`config.mk`:
```
export PLATFORM = ihp-sg13g2
export DESIGN_NAME = pe_inject_sched
export DESIGN_NICKNAME = d
export VERILOG_FILES = /design/src/rtl/pe_inject_sched.sv
export SDC_FILE = /design/constraint.sdc
export NUM_CORES = 1
export LEC_CHECK = 0
export BUFFER_PORTS_ARGS = -buffer_cell sg13g2_buf_2
export CORE_ASPECT_RATIO = 0.5
export CORE_MARGIN = 20
export CORE_UTILIZATION = 40
export DETAILED_ROUTE_END_ITERATION = 8
export PLACE_DENSITY = 0.82
export SYNTH_ARGS = -nofsm -noshare
export SYNTH_HDL_FRONTEND = slang
export SYNTH_SLANG_ARGS = --single-unit
export TNS_END_PERCENT = 100
```
`constraint.sdc`:
```
create_clock -name clk -period 1.1 [get_ports clk]
set_input_delay 0.055 -clock clk [delete_from_list [all_inputs] [get_ports clk]]
set_output_delay 0.055 -clock clk [all_outputs]
set_load 0.005 [all_outputs]
```
`src/rtl/pe_inject_sched.sv`:
```
// Round-robin wormhole injection scheduler that shares one PE injection port of the 2-VC mesh.
// Optional stall watchdog is compiled in with `define PE_INJECT_TIMEOUT_EN.
`ifndef DATAW
`define DATAW 31
`endif
`ifndef VCH
`define VCH 1
`endif
`ifndef VCHW
`define VCHW 0
`endif

module pe_inject_sched #(
  parameter int REQ_N   = 4,
  parameter int TIMEOUT = 255
) (
  input  logic                         clk,
  input  logic                         rst_,
  input  logic [REQ_N-1:0]             req_valid,
  input  logic [REQ_N*(`DATAW+1)-1:0]  req_data,
  input  logic [REQ_N-1:0]             req_tail,
  output logic [REQ_N-1:0]             req_ack,
  input  logic [`VCH:0]                irdy,
  output logic [`DATAW:0]              odata,
  output logic                         ovalid,
  output logic [`VCHW:0]               ovch,
  output logic                         busy,
  output logic                         err_timeout
);
  localparam int FW = `DATAW + 1;
  localparam int PW = (REQ_N > 1) ? $clog2(REQ_N) : 1;
  localparam int VW = `VCHW + 1;

  typedef enum logic {IDLE, SEND} state_t;

  state_t        state;
  logic [PW-1:0] rr_ptr;
  logic [PW-1:0] owner;
  logic [PW-1:0] winner;
  logic [PW-1:0] next_ptr;
  logic [VW-1:0] vc_lock;
  logic [VW-1:0] vc_pick;
  logic          found;
  logic          accept;
  logic          timeout_hit;

  // Round-robin search starting at rr_ptr, wrapping modulo REQ_N.
  always_comb begin
    int idx;
    idx    = 0;
    winner = '0;
    found  = 1'b0;
    for (int k = 0; k < REQ_N; k++) begin
      idx = int'(rr_ptr) + k;
      if (idx >= REQ_N) idx = idx - REQ_N;
      if (!found && req_valid[idx]) begin
        winner = PW'(idx);
        found  = 1'b1;
      end
    end
  end

  always_comb begin
    vc_pick = '0;
    for (int v = `VCH; v >= 0; v--) begin
      if (irdy[v]) vc_pick = VW'(v);
    end
  end

  assign next_ptr = (owner == PW'(REQ_N - 1)) ? '0 : owner + 1'b1;
  assign accept   = (state == SEND) && req_valid[owner] && irdy[vc_lock];
  assign busy     = (state == SEND);

  always_comb begin
    req_ack = '0;
    if (accept) req_ack[owner] = 1'b1;
  end

`ifdef PE_INJECT_TIMEOUT_EN
  logic [7:0] stall_cnt;

  // Fires on the stall cycle that would bring the count up to TIMEOUT.
  assign timeout_hit = (state == SEND) && !accept &&
                       (({1'b0, stall_cnt} + 9'd1) >= 9'(TIMEOUT));

  always_ff @(posedge clk or posedge rst_) begin
    if (rst_) begin
      stall_cnt   <= '0;
      err_timeout <= 1'b0;
    end else begin
      if (timeout_hit) err_timeout <= 1'b1;
      if (state != SEND || accept || timeout_hit) stall_cnt <= '0;
      else if (stall_cnt != 8'hFF) stall_cnt <= stall_cnt + 8'd1;
    end
  end
`else
  assign timeout_hit = 1'b0;
  assign err_timeout = 1'b0;
`endif

  always_ff @(posedge clk or posedge rst_) begin
    if (rst_) begin
      state   <= IDLE;
      rr_ptr  <= '0;
      owner   <= '0;
      vc_lock <= '0;
      odata   <= '0;
      ovalid  <= 1'b0;
      ovch    <= '0;
    end else begin
      ovalid <= accept;
      if (accept) begin
        odata <= req_data[owner*FW +: FW];
        ovch  <= vc_lock;
      end
      case (state)
        IDLE: begin
          if (found && |irdy) begin
            owner   <= winner;
            vc_lock <= vc_pick;
            state   <= SEND;
          end
        end
        SEND: begin
          // VC and owner stay locked until the tail (or a watchdog abort).
          if ((accept && req_tail[owner]) || timeout_hit) begin
            state  <= IDLE;
            rr_ptr <= next_ptr;
          end
        end
        default: state <= IDLE;
      endcase
    end
  end
endmodule

```
==> impl_metrics.py, run 1 <==
metrics = {
    "drt": {
        "drt_pre_antenna_iters": 4,
        "vias": 2139,
        "metal4_wirelength_um": 392,
        "drt-initial-drc-count": 99,
        "drc": 0,
        "antenna_left": 0,
        "detail_route.wirelength_mm": 12.90,
        "metal2Wirelength_mm": 8.298,
        "post_drt_wl_per_cell_um": 35.54,
        "wl_metal3_mm": 4.209,
        "viasPerCell": 5.893,
    },
    "sta": {
        "fmax_mhz": 931.0,
        "fin_worst_skew_ps": 2.852,
        "holdWs_ps": 47.28,
        "setup_viol": 0,
        "post-route-min-period_ps": 1074,
        "drv_slew": 0,
        "slew_headroom": 0.9009,
        "drv_fanout": 0,
        "max_slew.worst_pin.slew_ps": 248.5,
        "postLayoutSetupSlackWorst_ps": 25.85,
        "finalCritPeriodShare": 0.9765,
        "hold_viol": 0,
    },
    "die": {
        "die_h_um": 114.4,
        "dieArea_sq_mm": 0.02159,
        "nWellTaps": 0,
        "die_w_um": 188.8,
        "initial_core_util": 0.4387,
        "ios": 180,
        "rows": 18,
        "coreArea_sq_mm": 0.01009,
    },
    "run_status": {
        "status": "complete, no violations",
    },
    "cells_and_area": {
        "fillers": 466,
        "syn2layout_area_growth_pct": 45.16,
        "drive_gt1_frac": 0.5785,
        "nNetsFinal": 505,
        "postLayoutCellArea_sq_mm": 0.006427,
        "regArea_sq_mm": 0.001963,
        "antenna_cells": 0,
        "multi_input_area_sq_mm": 0.002250,
    },
    "pwr": {
        "ir_drop_uv": 9561,
        "leakagePower_nw": 290.5,
        "fin_total_pwr_mw": 7.800,
        "powerDensity_mw_per_mm2": 1214,
    },
    "synth": {
        "synth_area_per_cell_sq_um": 27.50,
        "synth.distinct_cells": 23,
        "ys_seq_elements": 40,
        "synthCells": 161,
        "yosysSeqAreaShare": 0.4426,
        "syn_nets": 301,
        "ys_warn_count": 1,
        "syn_area_sq_mm": 0.004427,
    },
    "worst_setup_path": {
        "crit_path_start_kind": "flop",
        "cp_max_fo": 6,
        "arrival_ps": 1120,
        "path_class": "reg -> reg",
        "end_kind": "flop",
        "cp_data_required_time_ps": 1150,
    },
    "place": {
        "dpl.hpwl_mm": 11.48,
        "post-place-ws_ps": -15.90,
        "placed_area_sq_mm": 0.006144,
        "io_buffers": 178,
        "gp_congestion": 0.5804,
    },
    "grt": {
        "metal3_usage": 0.09585,
        "grt_overflow": 0,
        "grt_pass1_wl_mm": 18.24,
        "grt_pass1_vias": 2270,
        "grt_max_degree": 9,
        "grt_usage": 0.07781,
        "antenna_found_initial": 0,
        "use_metal2": 0.2352,
        "use_metal4": 0.001744,
        "grt.busiest_layer": "Metal2",
    },
    "cts": {
        "clkSinkCount": 40,
        "clk_latency_ps": 170,
        "cts_tree": "done",
        "cts-root-buf": "buf_8",
        "cts_buffers": 9,
        "cts_hold_buf": 0,
        "cts.path.max_buffers": 2,
        "htreeDepth": 3,
        "clkSlewWorstSetupHoldPaths_ps": 30,
    },
    "run": {
        "cap_viol_max_count": 0,
    },
    "min_path": {
        "hp-class": "in -> reg",
    },
}
## cells in the mapped netlist
| master | number | area, sq um |
|---|---|---|
| a221oi_1 | 1 | 14.52 |
| a21o_1 | 1 | 12.70 |
| nor4_1 | 3 | 32.66 |
| buf_2 | 3 | 27.22 |
| nand2b_2 | 1 | 14.52 |
| dfrbpq_1 | 40 | 1960 |
| tielo | 1 | 7.258 |
| nand2_1 | 3 | 21.77 |
| buf_4 | 4 | 58.06 |
| inv_1 | 8 | 43.55 |
| nor3_1 | 1 | 9.072 |
| mux2_1 | 38 | 689.5 |
| o21ai_1 | 3 | 27.22 |
| and2_1 | 1 | 9.072 |
| a21oi_1 | 4 | 36.29 |
| nor2_1 | 3 | 21.77 |
| xor2_1 | 1 | 14.52 |
| a22oi_1 | 1 | 10.85 |
| and4_1 | 2 | 29.03 |
| buf_8 | 2 | 47.17 |
| buf_1 | 5 | 36.29 |
| nand3_1 | 1 | 9.072 |
| mux4_1 | 34 | 1295 |
## power breakdown
group / switching [mW] / internal (mW)
Clock: 0.350 / 0.599
Combinational: 1.23 / 2.36
Sequential: 0.257 / 3.00
## worst paths after layout
path | startpoint | endpoint | slack, ps | cells past startpoint
worst max-delay path | owner[1] | odata[12] | 30 | 5
worst min-delay path | irdy[0] | vc_lock | 50 | 2
worst max register to register | owner[1] | odata[12] | 30 | 5
worst min register to register | vc_lock | vc_lock | 310 | 2
max in group asynchronous | rst_ | odata[4] | 590 | 3
min in group asynchronous | rst_ | odata[12] | 230 | 2
## cells in the final DEF (no fill, tap or decap), types with 2 or more instances in the layout
cell type,n
a21oi_1,4
and4_1,2
buf_1,10
buf_2,187
buf_4,6
buf_8,13
dfrbpq_1,38
dfrbpq_2,2
inv_1,8
mux2_1,37
mux4_1,34
nand2_1,3
nor2_1,3
nor4_1,3
o21ai_1,3
## final cells by class
| cell class | instances | share of cell area |
|---|---|---|
| sequential | 40 | 0.3055 |
| multi-input combinational | 98 | 0.3501 |
| clock buffer | 9 | 0.03303 |
| inverter | 8 | 0.006776 |
| timing repair buffer | 207 | 0.3035 |
| tie | 1 | 0.001129 |
## state kept, by name, summed over array words and instances, names as in the netlist
signal / flops
odata: 32
owner: 2
rr_ptr: 2
busy: 1
ovalid: 1
ovch: 1
vc_lock: 1
## per-layer routing
layer	vias up	share of wire
Metal1	1105	-
Metal2	980	0.64
Metal3	54	0.33
Metal4	0	0.030
Metal5	-	0
## worst max-delay path, cell delays in order, from the launching register on
cell and delay, ps:
dfrbpq_2 190, mux4_1 200, nand3_1 170, buf_8 150
buf_4 100, mux2_1 140
## per-stage QoR
| step | util | TNS, ps | std cells |
|---|---|---|---|
| floorplan | - | 0 | 161 |
| global route | 0.6368 | -36.45 | 363 |
| CTS | 0.6311 | 0 | 361 |
| finish | 0.6368 | 0 | 363 |
| global placement | 0.6088 | 0 | 352 |
| detailed placement | 0.6088 | -64.84 | 352 |
## timing repair
item | 4_1_cts | 5_1_grt
endpoints found under the setup margin | 15 | 30
pin swaps | 0 | 1
endpoints found under the hold margin | 0 | 0
gates resized for setup | 3 | 10
setup buffers | 0 | 2
## cell families after synthesis
| kind of cell | synth area share |
|---|---|
| AO/OA/AOI/OAI | 0.02294 |
| XOR/XNOR | 0.003279 |
| buffers and inverters | 0.04795 |
| flip-flops | 0.4426 |
| multiplexers | 0.4484 |
| other | 0.001639 |
| AND/OR/NAND/NOR | 0.03320 |
Power figures use the tool's default switching activity.
==> inputs of run 2 (changes only) <==
GPL_TIMING_DRIVEN = 0   (was unset)
TNS_END_PERCENT = 30   (was 100)
==> impl_metrics.py, run 2 (same netlist as run 1, synthesis figures left out) <==
metrics = {
    "worst_setup_path": {
        "reg2reg_to": "rr_ptr[0]",
        "cp_data_required_time_ps": 1150,
        "cp_max_fo": 5,
        "r2r-start": "owner[1]",
        "arrival_ps": 1160,
        "crit_buf_inv": 1,
        "reg2reg_depth": 5,
        "cp_slowest_stage_delay_ps": 220,
        "slowest_stage": "mux4_1",
        "crit_path_start_kind": "flop",
        "rrSetupSlack_ps": -8,
        "path_cells": "mux4_1, nand3_1, buf_8, nand2b_2, mux2_1",
        "end_kind": "flop",
        "path_class": "reg -> reg",
        "path_delay_family": "multiplexers",
    },
    "cts": {
        "cts_buffers": 9,
        "htreeDepth": 3,
        "clkSinkCount": 40,
        "cts_hold_buf": 0,
        "cts-root-buf": "buf_8",
        "cts.path.max_buffers": 2,
        "clkSlewWorstSetupHoldPaths_ps": 30,
        "clk_latency_ps": 170,
        "cts_tree": "done",
    },
    "min_path": {
        "min_from": "irdy[0]",
        "worstHoldEndpoint": "vc_lock",
        "hp-class": "in -> reg",
        "worstHoldPathCells": 2,
    },
    "run_status": {
        "status": "finished, violations left",
        "violations": "setup timing",
    },
    "drt": {
        "drt-initial-drc-count": 100,
        "antenna_left": 0,
        "viasPerCell": 5.957,
        "drc": 0,
        "detail_route.wirelength_mm": 13.81,
        "drt_pre_antenna_iters": 4,
        "post_drt_wl_per_cell_um": 37.54,
        "vias": 2192,
    },
    "cells_and_area": {
        "top_register": "odata",
        "most-common-layout-cells": "182 x buf_2, 38 x mux2_1, 38 x dfrbpq_1",
        "layout_commonest_cell": "buf_2",
        "fillers": 423,
        "reg_top3": "odata: 32 flops, owner: 2 flops, rr_ptr: 2 flops",
        "syn2layout_area_growth_pct": 54.88,
        "nNetsFinal": 510,
        "antenna_cells": 0,
        "drive_gt1_frac": 0.5924,
        "largest_reg_flops": 32,
        "final_util": 0.6794,
        "postLayoutCellArea_sq_mm": 0.006857,
    },
    "die": {
        "dieArea_sq_mm": 0.02159,
        "die_w_um": 188.8,
        "coreArea_sq_mm": 0.01009,
        "rows": 18,
        "die_h_um": 114.4,
        "initial_core_util": 0.4387,
        "ios": 180,
        "nWellTaps": 0,
    },
    "pwr": {
        "p_switching_mw": 1.987,
        "leakagePower_nw": 276.9,
        "p_clk_frac": 0.113,
        "powerDensity_mw_per_mm2": 1235,
        "power_frac_comb": 0.498,
        "seq_power_share": 0.389,
        "ir_drop_uv": 7250,
        "p_int_mw": 6.477,
        "switching_share": 0.2347,
    },
    "grt": {
        "grt_max_degree": 9,
        "grt_pass1_wl_mm": 18.95,
        "grt_usage": 0.08172,
        "grt_pass1_vias": 2348,
        "grt_overflow": 0,
        "antenna_found_initial": 0,
    },
    "sta": {
        "max_slew.worst_pin.slew_ps": 277.4,
        "post-route-min-period_ps": 1108,
        "drv_fanout": 0,
        "finalCritPeriodShare": 1.007,
        "final.setup.tns_ps": -8.362,
        "holdWs_ps": 64.66,
        "rsz0062_at_grt": "yes",
        "slew_headroom": 0.8894,
        "hold_viol": 0,
        "postLayoutSetupSlackWorst_ps": -8.093,
        "setup_viol": 2,
        "fin_worst_skew_ps": 1.899,
        "fmax_mhz": 902.5,
        "drv_slew": 0,
    },
    "run": {
        "cap_viol_max_count": 0,
    },
    "place": {
        "io_buffers": 178,
        "dpl.hpwl_mm": 11.60,
        "placed_area_sq_mm": 0.006165,
        "gp_congestion": 0.5890,
    },
}
[run 2: cell count changes in the layout (fill, tap and decap cells not counted), sizes merged]
cell	change
buf	+5
[run 2: area by class of cell]
cell class                      count  area [sq um]  share of cell area
Multi-Input combinational cell     98          2270              0.3310
Timing Repair Buffer              199          2052              0.2993
Sequential cell                    40          1963              0.2863
Buffer                             13         306.6             0.04472
Clock buffer                        9         212.3             0.03096
Inverter                            8         45.36            0.006616
Tie cell                            1         7.258            0.001058
[run 2: worst max-delay path by stage]
stage / start / to / slack (ps) / cells past startpoint
after floorplan: owner[1] / odata[10] / 40 / 5
after global placement: rst_ / odata[21] / -150 / 2
after detailed placement: owner[1] / odata[11] / -650 / 7
after CTS: owner[1] / odata[8] / -30 / 7
after global routing: owner[1] / odata[15] / -40 / 6
final: owner[1] / rr_ptr[0] / -8 / 5
[run 2: power by group through the flow]
stage	registers (mW)	logic, mW	clock network [mW]
floorplan	3.24	2.41	0
global placement	3.27	3.36	0
detailed placement	3.29	3.54	0
CTS	3.29	4.11	0.976
global route	3.35	4.43	1.02
finish	3.29	4.21	0.957
[run 2: timing repair]
action                     CTS  global route
hold endpoints to repair     0             0
setup endpoints to repair   38            46
setup buffers                3             1
gates resized for setup     46            11
[run 2: per-stage QoR]
step                setup WS, ps  instances  power [mW]
floorplan                  35.68        161       5.650
global placement          -147.2        339       6.633
detailed placement        -647.8        356       6.832
CTS                       -32.20        368       8.370
global route              -43.04        368       8.801
finish                    -8.093        368       8.465
[run 2: routing by layer]
layer / routed length, um / global-route usage
Metal4: 507 / 0.006976
Metal2: 8904 / 0.2477
Metal5: 0 / 0
Metal3: 4401 / 0.09648
==> inputs of run 3 (changes only) <==
PLACE_DENSITY = 0.88   (was 0.82)
==> impl_metrics.py, run 3 (same netlist as run 1, synthesis figures left out) <==
metrics = {
    "grt": {
        "grt_pass1_wl_mm": 20.78,
        "metal3_usage": 0.09490,
        "grt_overflow": 0,
        "use_metal2": 0.2812,
        "use_metal4": 0.01155,
        "grt_pass1_vias": 2416,
        "grt.busiest_layer": "Metal2",
        "grt_usage": 0.08930,
        "grt_max_degree": 9,
        "antenna_found_initial": 0,
    },
    "cells_and_area": {
        "reg_top3": "odata: 32 flops, owner: 2 flops, rr_ptr: 2 flops",
        "largest_reg_flops": 32,
        "postLayoutCellArea_sq_mm": 0.006864,
        "layout_commonest_cell": "buf_2",
        "fillers": 415,
        "final_cells": 374,
        "antenna_cells": 0,
        "nNetsFinal": 516,
        "most-common-layout-cells": "181 x buf_2, 38 x mux2_1, 38 x dfrbpq_1",
        "syn2layout_area_growth_pct": 55.04,
        "final_util": 0.6802,
        "top_register": "odata",
        "drive_gt1_frac": 0.5722,
    },
    "sta": {
        "post-route-min-period_ps": 1123,
        "fmax_mhz": 890.3,
        "drv_slew": 0,
        "fin_worst_skew_ps": 3.729,
        "finalCritPeriodShare": 1.021,
        "rsz0062_at_grt": "yes",
        "postLayoutSetupSlackWorst_ps": -23.20,
        "slew_headroom": 0.8957,
        "setup_viol": 23,
        "hold_viol": 0,
        "drv_fanout": 0,
        "max_slew.worst_pin.slew_ps": 261.5,
    },
    "cts": {
        "cts_tree": "done",
        "cts-root-buf": "buf_8",
        "cts.path.max_buffers": 2,
        "clk_latency_ps": 170,
        "cts_buffers": 9,
        "clkSinkCount": 40,
        "htreeDepth": 3,
        "clkSlewWorstSetupHoldPaths_ps": 30,
    },
    "drt": {
        "vias": 2413,
        "drt-initial-drc-count": 145,
        "viasPerCell": 6.452,
        "drt_pre_antenna_iters": 4,
        "post_drt_wl_per_cell_um": 40.17,
        "antenna_left": 0,
        "detail_route.wirelength_mm": 15.02,
        "drc": 0,
    },
    "pwr": {
        "fin_total_pwr_mw": 8.570,
        "switching_share": 0.2448,
        "seq_power_share": 0.387,
        "power_frac_comb": 0.499,
        "p_clk_frac": 0.114,
        "p_switching_mw": 2.098,
        "p_int_mw": 6.472,
        "powerDensity_mw_per_mm2": 1249,
        "ir_drop_uv": 9951,
        "leakagePower_nw": 276.7,
    },
    "die": {
        "dieArea_sq_mm": 0.02159,
        "rows": 18,
        "coreArea_sq_mm": 0.01009,
        "die_h_um": 114.4,
        "die_w_um": 188.8,
        "nWellTaps": 0,
        "ios": 180,
        "initial_core_util": 0.4387,
    },
    "worst_setup_path": {
        "crit_buf_inv": 3,
        "arrival_ps": 1170,
        "path_cells": "mux4_1, nand3_1, buf_8, buf_16, buf_16, mux2_1",
        "timing.critical_path.mode_cell": "buf_16",
        "cp_slowest_stage_delay_ps": 210,
        "path_class": "reg -> reg",
        "cp_max_fo": 8,
        "crit_path_start_kind": "flop",
        "cp_data_required_time_ps": 1150,
        "slowest_stage": "mux4_1",
        "path_delay_family": "multiplexers",
        "end_kind": "flop",
    },
    "min_path": {
        "hp-class": "in -> reg",
    },
    "place": {
        "gp_congestion": 0.6100,
        "placed_cells": 356,
        "placed_area_sq_mm": 0.006165,
        "post-place-ws_ps": -648.3,
        "io_buffers": 178,
        "dpl.hpwl_mm": 11.81,
    },
    "run_status": {
        "status": "finished, violations left",
        "violations": "setup timing",
    },
    "run": {
        "cap_viol_max_count": 0,
    },
}
## run 3: what timing repair did
| item | CTS | global route |
|---|---|---|
| hold buffers | 0 | 0 |
| endpoints found under the setup margin | 39 | 32 |
| setup buffers | 4 | 6 |
| resized for setup | 50 | 2 |
| pin swaps | 0 | 1 |
| gates cloned | 0 | 0 |
## run 3: worst paths after layout
| check | start | to | slack, ps | depth (start not counted) |
|---|---|---|---|---|
| worst min register to register | odata[24] | odata[24] | 310 | 1 |
| min in group asynchronous | rst_ | odata[29] | 270 | 3 |
| worst max register to register | owner[1] | odata[4] | -20 | 6 |
| worst min-delay path | irdy[0] | vc_lock | 50 | 2 |
| worst max-delay path | owner[1] | odata[4] | -20 | 6 |
| max in group asynchronous | rst_ | ovch | 450 | 4 |
## run 3: power by group through the flow
stage	Combinational (mW)	Clock (mW)	Sequential [mW]
global route	4.47	1.04	3.38
floorplan	2.41	0	3.24
finish	4.28	0.976	3.32
CTS	4.18	0.977	3.30
detailed placement	3.55	0	3.28
global placement	3.37	0	3.26
## run 3: through the flow
stage	TNS, ps	hold WS [ps]
CTS	0	43.32
global placement	-6027	203.1
detailed placement	-14050	222.4
floorplan	0	126.7
global route	-1085	35.67
finish	-162.4	46.16
## run 3: layout make-up
| type | instances | area, sq um | area share |
|---|---|---|---|
| buffer | 13 | 306.6 | 0.04467 |
| tie | 1 | 7.258 | 0.001057 |
| timing repair buffer | 205 | 2070 | 0.3016 |
| sequential | 40 | 1963 | 0.2860 |
| inverter | 8 | 45.36 | 0.006609 |
| multi-input combinational | 98 | 2259 | 0.3291 |
| clock buffer | 9 | 212.3 | 0.03093 |
## run 3: metal layers
layer	up-vias	wire, um
Metal5	-	3
Metal4	2	856
Metal3	102	4419
Metal2	1180	9744
Metal1	1129	-
